<file path="config.mk">
export PLATFORM = asap7
export DESIGN_NAME = to_upper_flat
export DESIGN_NICKNAME = d
export VERILOG_FILES = /design/src/rtl/to_upper_if.sv /design/src/rtl/to_upper.sv /design/src/flat_wrapper.sv
export SDC_FILE = /design/constraint.sdc
export NUM_CORES = 1
export LEC_CHECK = 0
export BUFFER_PORTS_ARGS = -buffer_cell BUFx2_ASAP7_75t_R
export CAP_MARGIN = 20
export CORE_MARGIN = 1
export CORE_UTILIZATION = 40
export CORNER = TC
export CTS_CLUSTER_SIZE = 8
export DETAILED_ROUTE_END_ITERATION = 7
export PLACE_DENSITY = 0.77
export RECOVER_POWER = 25
export SYNTH_ARGS = -nofsm -noshare
export SYNTH_HDL_FRONTEND = slang
export SYNTH_SLANG_ARGS = --single-unit
</file>
<file path="constraint.sdc">
# times in ps, capacitances in fF
create_clock -name clk -period 290 [get_ports clk]
set_input_delay 43.5 -clock clk [delete_from_list [all_inputs] [get_ports clk]]
set_output_delay 43.5 -clock clk [all_outputs]
set_load 1 [all_outputs]
</file>
<file path="src/rtl/to_upper_if.sv">
// Byte stream bus for the case converter: input handshake, output handshake,
// mode select and the converted-character counter.
interface to_upper_if #(
  parameter int CNT_W = 16
);
  logic [7:0]       in_data;
  logic             in_valid;
  logic             in_ready;
  logic [1:0]       mode;
  logic [7:0]       out_data;
  logic             out_valid;
  logic             out_ready;
  logic             out_changed;
  logic [CNT_W-1:0] conv_count;
  logic             cnt_clr;

  // The converter sits on this side.
  modport slave (
    input  in_data, in_valid, mode, out_ready, cnt_clr,
    output in_ready, out_data, out_valid, out_changed, conv_count
  );

  // The producer/consumer around the converter sits on this side.
  modport master (
    output in_data, in_valid, mode, out_ready, cnt_clr,
    input  in_ready, out_data, out_valid, out_changed, conv_count
  );
endinterface

</file>
<file path="src/rtl/to_upper.sv">
// ASCII case converter: one-deep output register with full-throughput
// valid/ready handshake, per-byte mode, and a saturating count of
// delivered bytes that were actually modified.

typedef enum logic [1:0] {
  MODE_UPPER = 2'b00,
  MODE_LOWER = 2'b01,
  MODE_SWAP  = 2'b10,
  MODE_PASS  = 2'b11
} case_mode_e;

// Pure combinational byte converter. Only bit 5 of a letter is ever
// touched, so "changed" is exactly "bit 5 was flipped".
module to_upper_conv (
  input  logic [7:0] din,
  input  logic [1:0] mode,
  output logic [7:0] dout,
  output logic       changed
);
  logic is_lo;
  logic is_up;
  logic flip;

  assign is_lo = (din >= 8'h61) && (din <= 8'h7A);
  assign is_up = (din >= 8'h41) && (din <= 8'h5A);

  // Decide whether this byte's case bit is flipped under the given mode.
  always_comb begin
    flip = 1'b0;
    case (case_mode_e'(mode))
      MODE_UPPER: flip = is_lo;
      MODE_LOWER: flip = is_up;
      MODE_SWAP:  flip = is_lo | is_up;
      MODE_PASS:  flip = 1'b0;
      default:    flip = 1'b0;
    endcase
  end

  assign dout    = din ^ {2'b00, flip, 5'b00000};
  assign changed = flip;
endmodule

module to_upper #(
  parameter int CNT_W = 16
) (
  input  logic         clk,
  input  logic         rst_n,
  to_upper_if.slave    bus
);
  localparam logic [CNT_W-1:0] CNT_MAX = {CNT_W{1'b1}};

  logic [7:0]       conv_data;
  logic             conv_chg;
  logic [7:0]       out_data;
  logic             out_valid;
  logic             out_changed;
  logic [CNT_W-1:0] conv_count;
  logic             in_ready;
  logic             accept;
  logic             consume;

  to_upper_conv u_conv (
    .din     (bus.in_data),
    .mode    (bus.mode),
    .dout    (conv_data),
    .changed (conv_chg)
  );

  // The slot frees up in the same cycle it is drained, giving one byte/cycle.
  assign in_ready = !out_valid || bus.out_ready;
  assign accept   = bus.in_valid && in_ready;
  assign consume  = out_valid && bus.out_ready;

  // Output register: load on accept (even while draining), clear when drained
  // with nothing new arriving, otherwise hold regardless of mode changes.
  always_ff @(posedge clk or negedge rst_n) begin
    if (!rst_n) begin
      out_valid   <= 1'b0;
      out_data    <= 8'h00;
      out_changed <= 1'b0;
    end else if (accept) begin
      out_valid   <= 1'b1;
      out_data    <= conv_data;
      out_changed <= conv_chg;
    end else if (consume) begin
      out_valid   <= 1'b0;
    end
  end

  // Count modified bytes as they leave; clear wins, and the count sticks at max.
  always_ff @(posedge clk or negedge rst_n) begin
    if (!rst_n) begin
      conv_count <= '0;
    end else if (bus.cnt_clr) begin
      conv_count <= '0;
    end else if (consume && out_changed && (conv_count != CNT_MAX)) begin
      conv_count <= conv_count + 1'b1;
    end
  end

  assign bus.in_ready    = in_ready;
  assign bus.out_data    = out_data;
  assign bus.out_valid   = out_valid;
  assign bus.out_changed = out_changed;
  assign bus.conv_count  = conv_count;
endmodule

</file>
<file path="src/flat_wrapper.sv">
// flat-port wrapper written by rule: the top's interface ports become plain ports
module to_upper_flat 
#(
  parameter int CNT_W = 16
)
  (clk, rst_n, bus_in_data, bus_in_valid, bus_mode, bus_out_ready, bus_cnt_clr, bus_in_ready, bus_out_data, bus_out_valid, bus_out_changed, bus_conv_count);
  to_upper_if #(.CNT_W(CNT_W)) bus_i ();
  input  logic clk;
  input  logic rst_n;
  input wire logic [$bits(bus_i.in_data)-1:0] bus_in_data;
  input wire logic [$bits(bus_i.in_valid)-1:0] bus_in_valid;
  input wire logic [$bits(bus_i.mode)-1:0] bus_mode;
  input wire logic [$bits(bus_i.out_ready)-1:0] bus_out_ready;
  input wire logic [$bits(bus_i.cnt_clr)-1:0] bus_cnt_clr;
  output wire logic [$bits(bus_i.in_ready)-1:0] bus_in_ready;
  output wire logic [$bits(bus_i.out_data)-1:0] bus_out_data;
  output wire logic [$bits(bus_i.out_valid)-1:0] bus_out_valid;
  output wire logic [$bits(bus_i.out_changed)-1:0] bus_out_changed;
  output wire logic [$bits(bus_i.conv_count)-1:0] bus_conv_count;
  assign bus_i.in_data = bus_in_data;
  assign bus_i.in_valid = bus_in_valid;
  assign bus_i.mode = bus_mode;
  assign bus_i.out_ready = bus_out_ready;
  assign bus_i.cnt_clr = bus_cnt_clr;
  assign bus_in_ready = bus_i.in_ready;
  assign bus_out_data = bus_i.out_data;
  assign bus_out_valid = bus_i.out_valid;
  assign bus_out_changed = bus_i.out_changed;
  assign bus_conv_count = bus_i.conv_count;
  to_upper #(.CNT_W(CNT_W)) u_core (.clk(clk), .rst_n(rst_n), .bus(bus_i));
endmodule
</file>
==> reports/metrics.csv, run 1 <==
metric;value;unit
largest area contributor in the netlist;DFFASRHQNx1;
WL M2;146;µm
count leader, synth;INVx1;
WS Path Type;flop to flop;
Setup TNS;0;ps
Filler Cell Count;264;
DIE HEIGHT;9.151;µm
Yosys reg bits;26;
TritonCTS clock tree;built;
register area;9.856;µm²
fin. max-slew vios;0;
# hold bufs at CTS;0;
status;complete, but fails checks;
Finished Cell Area;27.95;µm²
CTS H-Tree Depth;1;
total track usage;5.834;%
area of the multi-input gates;8.908;µm²
Layout Nets;248;
Horiz. Die Dim;9.151;µm
Yosys Warn Count;1;
reg2reg start;u_core.bus.conv_count[3];
async set-reset flop share out of synthesis;100.0;%
Slew HR;65.97;%
Layout area overhead;36.63;%
leakage;22.50;nW
Area after DPL;27.43;µm²
Num CTS Buffers;3;
VDD IR max;1693;µV
Via density;5.419;
Routed WL per cell;1.331;µm
critical path endpoint category;flop;
Syn Inst Count;145;
die area;83.74;µm²
crit path max fanout;4;
RSZ-0062 raised after global routing;false;
HP Class;input port to async pin;
Worst-Margin Slew;108.9;ps
pin count of the biggest net entering global routing;27;
WL M3;183;µm
most instantiated cells after synthesis;INVx1 (31), DFFASRHQNx1 (26), AO21x1 (11), NOR2x1 (11), XNOR2x2 (7);
Cell Area, Synth;20.46;µm²
residual DRC count;0;
Tmin final;280.7;ps
Initial Util;41.19;%
Setup Slack @ Placement;-0.3708;ps
worst hold slack;-0.4970;ps
fin util;56.28;%
Final Skew;6.000;ps
clock root cell;BUFx2;
reg2reg path depth;5;
fin cells;284;
drt pass-1 iters;2;
Max Cap Violations;0;
core box area;49.66;µm²
Starting DRT DRC Count;29;
Final HPWL DP;315.8;µm
Vias;1539;
dpl cells;278;
GPL Wtd Cong;0.5147;
fraction of layout cells with a size suffix above 1;40.95;%
RR Endpoint;u_core.bus.conv_count[10];
final worst slack;9.339;ps
count of input and output buffers;41;
Routed M4 length;39;µm
post-synth cell types;26;
Post-Route WL;378;µm
Worst-path clk slew;45;ps
Setup crit start kind;flop;
R2R Setup Slk;9;ps
n_diodes;0;
clock latency on the worst-skew pair;52;ps
Post-DRT Antenna Nets;0;
grt total ovfl;0;
vias in the first global route;1482;
CP arrival;317;ps
Tot Pwr;0.1568;mW
# rows;26;
clk sink count;26;
post-synthesis sequential area ratio;48.18;%
Area contributors post-synth;DFFASRHQNx1 (48%), INVx1 (6.6%), XNOR2x2 (5.5%);
Worst EP required;326;ps
Fmax;3563;MHz
Final period util;96.78;%
violated checks;negative hold slack;
worst-case clock buffer depth;2;
num ports;42;
syn_area_per_cell;0.1411;µm²
crit path launch;u_core.bus.conv_count[3];
Synth top area share;48.18;%
PD cells;5611;nW/µm²
first-pass GRT wire length;640;µm
Top FF cell, synth;DFFASRHQNx1;
final setup fails;0;
Final Hold Viols;4;
==> cell usage in the layout (no fill, tap or decap) <==
cell	Yosys	layout
AND4x2	2	2
TIEHIx1	1	26
OA21x2	4	4
OR5x1	2	2
AND3x2	1	1
XNOR2x2	7	7
BUFx3	0	20
BUFx6f	0	1
OR4x1	4	4
DFFASRHQNx1	26	26
NAND2x1	1	1
OR3x1	6	6
AND3x1	4	4
BUFx2	4	44
OR5x2	2	2
AOI21x1	4	4
AND5x1	1	1
NOR2x1	11	11
NOR3x1	4	4
OAI21x1	5	5
NAND2x2	1	1
OA211x2	2	2
NAND3x1	1	1
INVx3	0	1
OR4x2	1	1
INVx1	31	31
OR2x2	3	3
AO21x1	11	11
AND2x2	6	6
==> what timing repair did <==
action	4_1_cts	5_1_grt
setup endpoints to repair	1	0
hold endpoints to repair	0	0
setup buffers	2	0
resized for setup	0	0
==> worst max-delay path by stage <==
stage,slack (ps),to,depth (start not counted)
2_1_floorplan,-8,u_core.bus.conv_count[14],5
3_5_place_dp,-0.4,u_core.bus.conv_count[14],5
4_1_cts,8,u_core.bus.conv_count[10],5
6_report,9,u_core.bus.conv_count[10],5
5_1_grt,6,u_core.bus.conv_count[10],5
3_3_place_gp,2,u_core.bus.conv_count[14],5
==> sequential cells by signal, indices dropped and copies added, names as in the netlist <==
| name | flops |
|---|---|
| u_core.bus.out_data | 8 |
| u_core.bus.conv_count | 16 |
| u_core.bus.out_valid | 1 |
| u_core.bus.out_changed | 1 |
==> cells by family after synthesis <==
family	after synthesis	synth area share [%]
compound gates	26	12.97
simple gates	50	25.09
flops	26	48.18
buf+inv	35	8.054
other cells	1	0.2138
xor+xnor	7	5.488
==> where the power goes <==
| group | total, mW | switching, mW | internal [mW] |
|---|---|---|---|
| registers | 0.0771 | 0.00376 | 0.0734 |
| clock network | 0.0444 | 0.0321 | 0.0123 |
| logic | 0.0353 | 0.0190 | 0.0163 |
==> layer usage <==
layer	track usage, %	share of wire (%)	up-vias
M1	-	-	619
M2	12.26	39	822
M3	11.77	48	80
M4	2.586	10	18
M5	1.752	2.4	0
M6	0	0	0
M7	0	0	-
==> worst max-delay path, stage by stage, from the launching register on <==
cell and delay, ps:
DFFASRHQNx1 69, OR4x2 50, OR5x2 66, AND3x1 29, XNOR2x2 32, AND2x2 19
==> layout make-up <==
type	instances	share of cell area [%]
Tap cell	52	5.425
Multi-Input combinational cell	83	31.87
Inverter	31	4.851
Timing Repair Buffer	62	17.48
Clock buffer	3	0.7825
Tie cell	26	4.069
Sequential cell	26	35.26
Clock inverter	1	0.2608
No activity file was read; power rests on OpenSTA's default activity.
==> inputs of run 2 (changes only) <==
--- a/config.mk
+++ b/config.mk
@@ -5,15 +5,18 @@
 export SDC_FILE = /design/constraint.sdc
 export NUM_CORES = 1
 export LEC_CHECK = 0
+export ABC_AREA = 1
 export BUFFER_PORTS_ARGS = -buffer_cell BUFx2_ASAP7_75t_R
 export CAP_MARGIN = 20
+export CORE_ASPECT_RATIO = 1.75
 export CORE_MARGIN = 1
 export CORE_UTILIZATION = 40
 export CORNER = TC
 export CTS_CLUSTER_SIZE = 8
 export DETAILED_ROUTE_END_ITERATION = 7
-export PLACE_DENSITY = 0.77
+export PLACE_DENSITY = 0.74
 export RECOVER_POWER = 25
 export SYNTH_ARGS = -nofsm -noshare
 export SYNTH_HDL_FRONTEND = slang
 export SYNTH_SLANG_ARGS = --single-unit
+export TNS_END_PERCENT = 100
==> run 2 against run 1 <==
Net effect: the run now ends clean; clock power is 23% higher; die area is 30% higher; worst hold slack better by 1.0 ps; largest cell class is now multi-input combinational cells.
==> reports/metrics.csv, run 2 <==
metric;value;unit;change
Setup crit start kind;flop;;unchanged
Starting DRT DRC Count;27;;was 29
Synth top area share;35.06;%;was 48.18%
Initial Util;41.55;%;was 41.19%
first-pass GRT wire length;886;µm;was 640 µm
M4 global-route usage;2.317;%;was 2.586%
largest area contributor in the netlist;DFFASRHQNx1;;unchanged
CTS H-Tree Depth;1;;unchanged
grt peak-use layer;M3;;was M2
reg2reg start;u_core.bus.conv_count[1];;was u_core.bus.conv_count[3]
drt pass-1 iters;2;;unchanged
residual DRC count;0;;unchanged
clk sink count;26;;unchanged
dpl cells;366;;was 278
most frequent cells in the layout;BUFx2 (41), INVx1 (33), NAND2x1 (27);;was BUFx2 (44), INVx1 (31), DFFASRHQNx1 (26), TIEHIx1 (26), BUFx3 (20)
area of the multi-input gates;15.79;µm²;was 8.908 µm²
n_diodes;0;;unchanged
Top FF cell, synth;DFFASRHQNx1;;unchanged
Area contributors post-synth;DFFASRHQNx1 (35%), NAND2x1 (8.4%), NOR2x1 (7.8%);;was DFFASRHQNx1 (48%), INVx1 (6.6%), XNOR2x2 (5.5%)
total track usage;6.474;%;was 5.834%
clock latency on the worst-skew pair;55;ps;was 52 ps
Filler Cell Count;396;;was 264
register area;9.856;µm²;unchanged
DIE HEIGHT;13.09;µm;was 9.151 µm
pin count of the biggest net entering global routing;27;;unchanged
Vias;1967;;was 1539
biggest regs;u_core.bus.conv_count: 16 flops, u_core.bus.out_data: 8 flops;;unchanged
vias in the first global route;2024;;was 1482
core box area;67.65;µm²;was 49.66 µm²
Final Hold Viols;0;;was 4
M3 usage;16.21;%;was 11.77%
Area after DPL;34.67;µm²;was 27.43 µm²
most frequent CP cell;NOR2x2;;
grt total ovfl;0;;unchanged
Post-DRT Antenna Nets;0;;unchanged
fin. max-slew vios;0;;unchanged
final setup fails;0;;unchanged
CP arrival;321;ps;was 317 ps
Slew HR;64.98;%;was 65.97%
die area;109.1;µm²;was 83.74 µm²
num ports;42;;unchanged
post-synth cell types;23;;was 26
post-synthesis sequential area ratio;35.06;%;was 48.18%
postcts setup bufs;0;;was 2
Yosys Warn Count;1;;unchanged
async set-reset flop share out of synthesis;100.0;%;unchanged
Finished Cell Area;35.05;µm²;was 27.95 µm²
Via density;5.316;;was 5.419
Tot Pwr;0.1997;mW;was 0.1568 mW
TritonCTS clock tree;built;;unchanged
Fmax;3690;MHz;was 3563 MHz
syn_area_per_cell;0.1301;µm²;was 0.1411 µm²
Final Skew;2.863;ps;was 6.000 ps
# hold bufs at CTS;0;;unchanged
HP Class;input port to async pin;;unchanged
slowest stage delay, CP;83;ps;was 69 ps
Post-Route WL;530;µm;was 378 µm
VDD IR max;1705;µV;was 1693 µV
PostCTS Resize Cnt;0;;unchanged
Worst-path clk slew;29;ps;was 45 ps
Largest register FFs;16;;unchanged
Max Cap Violations;0;;unchanged
GPL Wtd Cong;0.5371;;was 0.5147
Num CTS Buffers;3;;unchanged
status;finished clean;;was complete, but fails checks
fraction of layout cells with a size suffix above 1;30.00;%;was 40.95%
Syn Inst Count;216;;was 145
Tmin final;271.0;ps;was 280.7 ps
worst-case clock buffer depth;2;;unchanged
WS Path Type;flop to flop;;unchanged
leakage;24.24;nW;was 22.50 nW
crit path max fanout;10;;was 4
count of input and output buffers;41;;unchanged
clock root cell;BUFx4;;was BUFx2
fin cells;370;;was 284
Layout Nets;306;;was 248
Worst EP required;340;ps;was 326 ps
PD cells;5698;nW/µm²;was 5611 nW/µm²
Setup TNS;0;ps;unchanged
# rows;40;;was 26
Final period util;93.44;%;was 96.78%
Cell Area, Synth;28.11;µm²;was 20.46 µm²
Worst-Margin Slew;112.1;ps;was 108.9 ps
RSZ-0062 raised after global routing;false;;unchanged
count leader, synth;INVx1;;unchanged
Final HPWL DP;442.3;µm;was 315.8 µm
most instantiated cells after synthesis;INVx1 (33), NAND2x1 (27), DFFASRHQNx1 (26), NOR2x1 (25), OAI21x1 (16);;was INVx1 (31), DFFASRHQNx1 (26), AO21x1 (11), NOR2x1 (11), XNOR2x2 (7)
Routed WL per cell;1.432;µm;was 1.331 µm
Layout area overhead;24.69;%;was 36.63%
Top reg by flops;u_core.bus.conv_count;;unchanged
critical path endpoint category;flop;;unchanged
most common cell after layout, fill and taps aside;BUFx2;;unchanged
Yosys reg bits;26;;unchanged
R2R Setup Slk;19;ps;was 9 ps
RR Endpoint;u_core.bus.conv_count[10];;unchanged
CP max-delay cell;DFFASRHQNx1;;unchanged
M2 GRT Util;10.64;%;was 12.26%
Horiz. Die Dim;8.336;µm;was 9.151 µm
reg2reg path depth;8;;was 5
worst hold slack;0.5306;ps;was -0.4970 ps
crit-path cells;NOR2x2 > NAND2x2 > NOR2x2 > AOI21x1 > BUFx6f > NOR2x2 > INVx3 > AOI21x1;;was OR4x2 > OR5x2 > AND3x1 > XNOR2x2 > AND2x2
==> run 2: worst max-delay path by stage <==
stage,startpoint,endpoint
2_1_floorplan,u_core.bus.conv_count[3],u_core.bus.conv_count[10]
3_3_place_gp,u_core.bus.conv_count[1],u_core.bus.conv_count[10]
3_5_place_dp,u_core.bus.conv_count[1],u_core.bus.conv_count[10]
4_1_cts,u_core.bus.conv_count[1],u_core.bus.conv_count[10]
5_1_grt,u_core.bus.conv_count[1],u_core.bus.conv_count[10]
6_report,u_core.bus.conv_count[1],u_core.bus.conv_count[10]
==> run 2: power by group <==
group | leakage, nW | internal (mW) | total (mW) | switching, mW
Sequential | 4.10 | 0.0810 | 0.0868 | 0.00579
Combinational | 19.7 | 0.0240 | 0.0583 | 0.0342
Clock | 0.435 | 0.0204 | 0.0546 | 0.0342
Total | 24.2 | 0.125 | 0.200 | 0.0742
==> run 2: per-layer routing <==
metal	part of all wire [%]	wire, µm
M2	30	160
M5	2.6	14
M4	8.1	43
M3	59	312
M7	0	0
M6	0	0
==> run 2: cell type report <==
class / count / share of cell area, %
clock buffer: 3 / 0.8735
clock inverter: 1 / 0.2080
inverter: 36 / 4.659
multi-input combinational: 147 / 45.05
sequential: 26 / 28.12
tap: 80 / 6.656
tie: 26 / 3.245
timing repair buffer: 51 / 11.19
==> run 2: cell families (layout without fill, tap and decap cells) <==
group	count (synthesis)	after routing	synth area share (%)
and+or+nand+nor	100	100	37.29
xor gates and xnor gates	6	6	3.423
other	1	26	0.1556
DFF	26	26	35.06
AOI/OAI and AO/OA	41	41	15.46
buffers and inverters	42	91	8.610
==> run 2: worst max-delay path, delay by kind of cell, from the launching register on <==
| kind | cells | cell delay [ps] |
|---|---|---|
| flip-flops | 1 | 83 |
| AO/OA/AOI/OAI | 2 | 36 |
| buffers and inverters | 2 | 54 |
| AND/OR/NAND/NOR | 4 | 89 |
==> run 2: metrics by stage <==
stage	worst slack (ps)	utilization (%)
2_1_floorplan	30.21	-
3_3_place_gp	22.38	51.25
3_5_place_dp	19.67	51.25
4_1_cts	19.78	51.81
5_1_grt	6.447	51.81
6_report	19.03	51.81
==> inputs of run 3 (changes only) <==
--- a/config.mk
+++ b/config.mk
@@ -10,13 +10,15 @@
 export CAP_MARGIN = 20
 export CORE_ASPECT_RATIO = 1.75
 export CORE_MARGIN = 1
-export CORE_UTILIZATION = 40
+export CORE_UTILIZATION = 45
 export CORNER = TC
 export CTS_CLUSTER_SIZE = 8
 export DETAILED_ROUTE_END_ITERATION = 7
-export PLACE_DENSITY = 0.74
+export PLACE_DENSITY = 0.81
 export RECOVER_POWER = 25
 export SYNTH_ARGS = -nofsm -noshare
 export SYNTH_HDL_FRONTEND = slang
+export SYNTH_HIERARCHICAL = 1
+export SYNTH_MINIMUM_KEEP_SIZE = 0
 export SYNTH_SLANG_ARGS = --single-unit
 export TNS_END_PERCENT = 100
==> run 3 against run 2 <==
Net effect: worst hold slack gained 1.8 ps; cell count shrank 0.27%; area after synthesis grew 3.9%; first-iteration DRC count shrank 74%; power grew 10%; critical path depth is the same; clock power is essentially flat; sequential power grew 6.0%; core utilization grew 3.5 points; via count is essentially flat; flip-flop and latch count is the same; fmax shrank 3.2%; highest routed layer unchanged.
==> reports/metrics.csv, run 3 <==
metric;value;unit;change
Largest register FFs;16;;unchanged
Worst-path clk slew;45;ps;was 29 ps
CP arrival;328;ps;was 321 ps
Cell Area, Synth;29.20;µm²;was 28.11 µm²
fraction of layout cells with a size suffix above 1;26.46;%;was 30.00%
fin. max-slew vios;0;;unchanged
Syn Inst Count;226;;was 216
status;finished clean;;unchanged
biggest regs;u_core/bus.conv_count: 16 flops, u_core/bus.out_data: 8 flops;;was u_core.bus.conv_count: 16 flops, u_core.bus.out_data: 8 flops
Tot Pwr;0.2200;mW;was 0.1997 mW
Area after DPL;34.82;µm²;was 34.67 µm²
Setup crit start kind;flop;;unchanged
Top reg by flops;u_core/bus.conv_count;;was u_core.bus.conv_count
VDD IR max;1911;µV;was 1705 µV
largest area contributor in the netlist;DFFASRHQNx1;;unchanged
num ports;42;;unchanged
critical path endpoint category;flop;;unchanged
Layout area overhead;20.57;%;was 24.69%
Final Hold Viols;0;;unchanged
WS Path Type;flop to flop;;unchanged
RR Endpoint;u_core/bus.conv_count[11];;was u_core.bus.conv_count[10]
n_diodes;0;;unchanged
Worst EP required;338;ps;was 340 ps
vias in the first global route;1988;;was 2024
total track usage;6.570;%;was 6.474%
post-synth cell types;23;;unchanged
Slew HR;63.77;%;was 64.98%
Routed WL per cell;1.428;µm;was 1.432 µm
count of input and output buffers;41;;unchanged
async set-reset flop share out of synthesis;100.0;%;unchanged
most common cell after layout, fill and taps aside;BUFx2;;unchanged
Fmax;3574;MHz;was 3690 MHz
core box area;63.69;µm²;was 67.65 µm²
most instantiated cells after synthesis;INVx1 (37), NAND2x1 (29), DFFASRHQNx1 (26), NOR2x1 (25), AOI21x1 (18);;was INVx1 (33), NAND2x1 (27), DFFASRHQNx1 (26), NOR2x1 (25), OAI21x1 (16)
post-synthesis sequential area ratio;33.75;%;was 35.06%
drt pass-1 iters;2;;unchanged
final setup fails;0;;unchanged
Area contributors post-synth;DFFASRHQNx1 (34%), NAND2x1 (8.7%), NOR2x1 (7.5%);;was DFFASRHQNx1 (35%), NAND2x1 (8.4%), NOR2x1 (7.8%)
Num CTS Buffers;3;;unchanged
GPL Wtd Cong;0.5356;;was 0.5371
Max Cap Violations;0;;unchanged
crit path max fanout;12;;was 10
Synth top area share;33.75;%;was 35.06%
Vias;1968;;was 1967
Post-Route WL;527;µm;was 530 µm
# hold bufs at CTS;0;;unchanged
Yosys Warn Count;34;;was 1
reg2reg path depth;8;;unchanged
Final Skew;5.407;ps;was 2.863 ps
clock latency on the worst-skew pair;51;ps;was 55 ps
count leader, synth;INVx1;;unchanged
Via density;5.333;;was 5.316
Finished Cell Area;35.21;µm²;was 35.05 µm²
clk sink count;26;;unchanged
postcts setup bufs;0;;unchanged
Final period util;96.48;%;was 93.44%
Filler Cell Count;338;;was 396
Setup TNS;0;ps;unchanged
die area;102.4;µm²;was 109.1 µm²
fin util;55.29;%;was 51.81%
first-pass GRT wire length;880;µm;was 886 µm
Top FF cell, synth;DFFASRHQNx1;;unchanged
Post-DRT Antenna Nets;0;;unchanged
CTS H-Tree Depth;1;;unchanged
DIE HEIGHT;12.66;µm;was 13.09 µm
leakage;23.02;nW;was 24.24 nW
most frequent cells in the layout;BUFx2 (44), INVx1 (37), NAND2x1 (29);;was BUFx2 (41), INVx1 (33), NAND2x1 (27)
HP Class;input port to async pin;;unchanged
clock root cell;BUFx2;;was BUFx4
Yosys reg bits;26;;unchanged
syn_area_per_cell;0.1292;µm²;was 0.1301 µm²
Tmin final;279.8;ps;was 271.0 ps
RSZ-0062 raised after global routing;false;;unchanged
# rows;39;;was 40
Horiz. Die Dim;8.089;µm;was 8.336 µm
worst-case clock buffer depth;2;;unchanged
grt total ovfl;0;;unchanged
Layout Nets;307;;was 306
R2R Setup Slk;10;ps;was 19 ps
pin count of the biggest net entering global routing;27;;unchanged
PostCTS Resize Cnt;0;;unchanged
Final HPWL DP;439.9;µm;was 442.3 µm
PD cells;6249;nW/µm²;was 5698 nW/µm²
Starting DRT DRC Count;7;;was 27
Initial Util;45.86;%;was 41.55%
Worst-Margin Slew;115.9;ps;was 112.1 ps
TritonCTS clock tree;built;;unchanged
reg2reg start;u_core/bus.conv_count[9];;was u_core.bus.conv_count[1]
residual DRC count;0;;unchanged
run 3: how the worst max path moves through the flow:
stage / end / slack, ps / from
global route: u_core/bus.conv_count[13] / 0.9 / u_core/bus.conv_count[8]
floorplan: u_core/bus.conv_count[2] / 11 / u_core/bus.conv_count[3]
finish: u_core/bus.conv_count[11] / 10 / u_core/bus.conv_count[9]
global placement: u_core/bus.conv_count[1] / 24 / u_core/bus.conv_count[9]
detailed placement: u_core/bus.conv_count[11] / 20 / u_core/bus.conv_count[9]
CTS: u_core/bus.conv_count[11] / 12 / u_core/bus.conv_count[9]
run 3: logic make-up after synthesis:
logic type	share of synthesized area, %
compound gates	15.83
simple gates	34.25
xor+xnor	3.844
buf+inv	12.18
flops	33.75
other cells	0.1498
run 3: area by class of cell:
| class | count | area, µm² | area share, % |
|---|---|---|---|
| flip-flops and latches | 26 | 9.856 | 27.99 |
| clock buffers | 4 | 0.3937 | 1.118 |
| tie cells | 26 | 1.137 | 3.230 |
| multi-input cells | 144 | 15.75 | 44.72 |
| repair buffers | 51 | 3.922 | 11.14 |
| inverters | 40 | 1.881 | 5.342 |
| well taps | 78 | 2.274 | 6.460 |
run 3: critical path, stage by stage (launching register included):
cell and delay [ps]:
DFFASRHQNx1 76, NOR2x2 23, NAND2x1 27, NOR2x1 23
AOI21x1 21, BUFx6f 33, INVx8 13, NAND2x2 37
AOI21x1 21
run 3: per-stage QoR:
| step | setup WS (ps) | cells | hold slack, ps |
|---|---|---|---|
| 2_1_floorplan | 11.09 | 251 | 22.34 |
| 3_3_place_gp | 23.71 | 365 | 63.36 |
| 3_5_place_dp | 19.74 | 365 | 63.47 |
| 4_1_cts | 11.64 | 369 | 4.468 |
| 5_1_grt | 0.9322 | 369 | 3.370 |
| 6_report | 10.21 | 369 | 2.325 |
run 3: per-layer routing:
| layer | routed length [µm] | up-vias | part of all wire [%] | GRT usage (%) |
|---|---|---|---|---|
| M1 | - | 797 | - | - |
| M5 | 10 | 0 | 1.9 | 1.915 |
| M4 | 33 | 13 | 6.3 | 1.961 |
| M6 | 0 | 0 | 0 | 0 |
| M3 | 309 | 70 | 59 | 16.07 |
| M7 | 0 | - | 0 | 0 |
| M2 | 173 | 1088 | 33 | 11.54 |
run 3: power breakdown:
part / leakage [nW] / internal (mW) / switching (mW)
registers: 4.23 / 0.0860 / 0.00609
clock network: 0.443 / 0.0223 / 0.0323
logic: 18.3 / 0.0298 / 0.0435
total: 23.0 / 0.138 / 0.0819
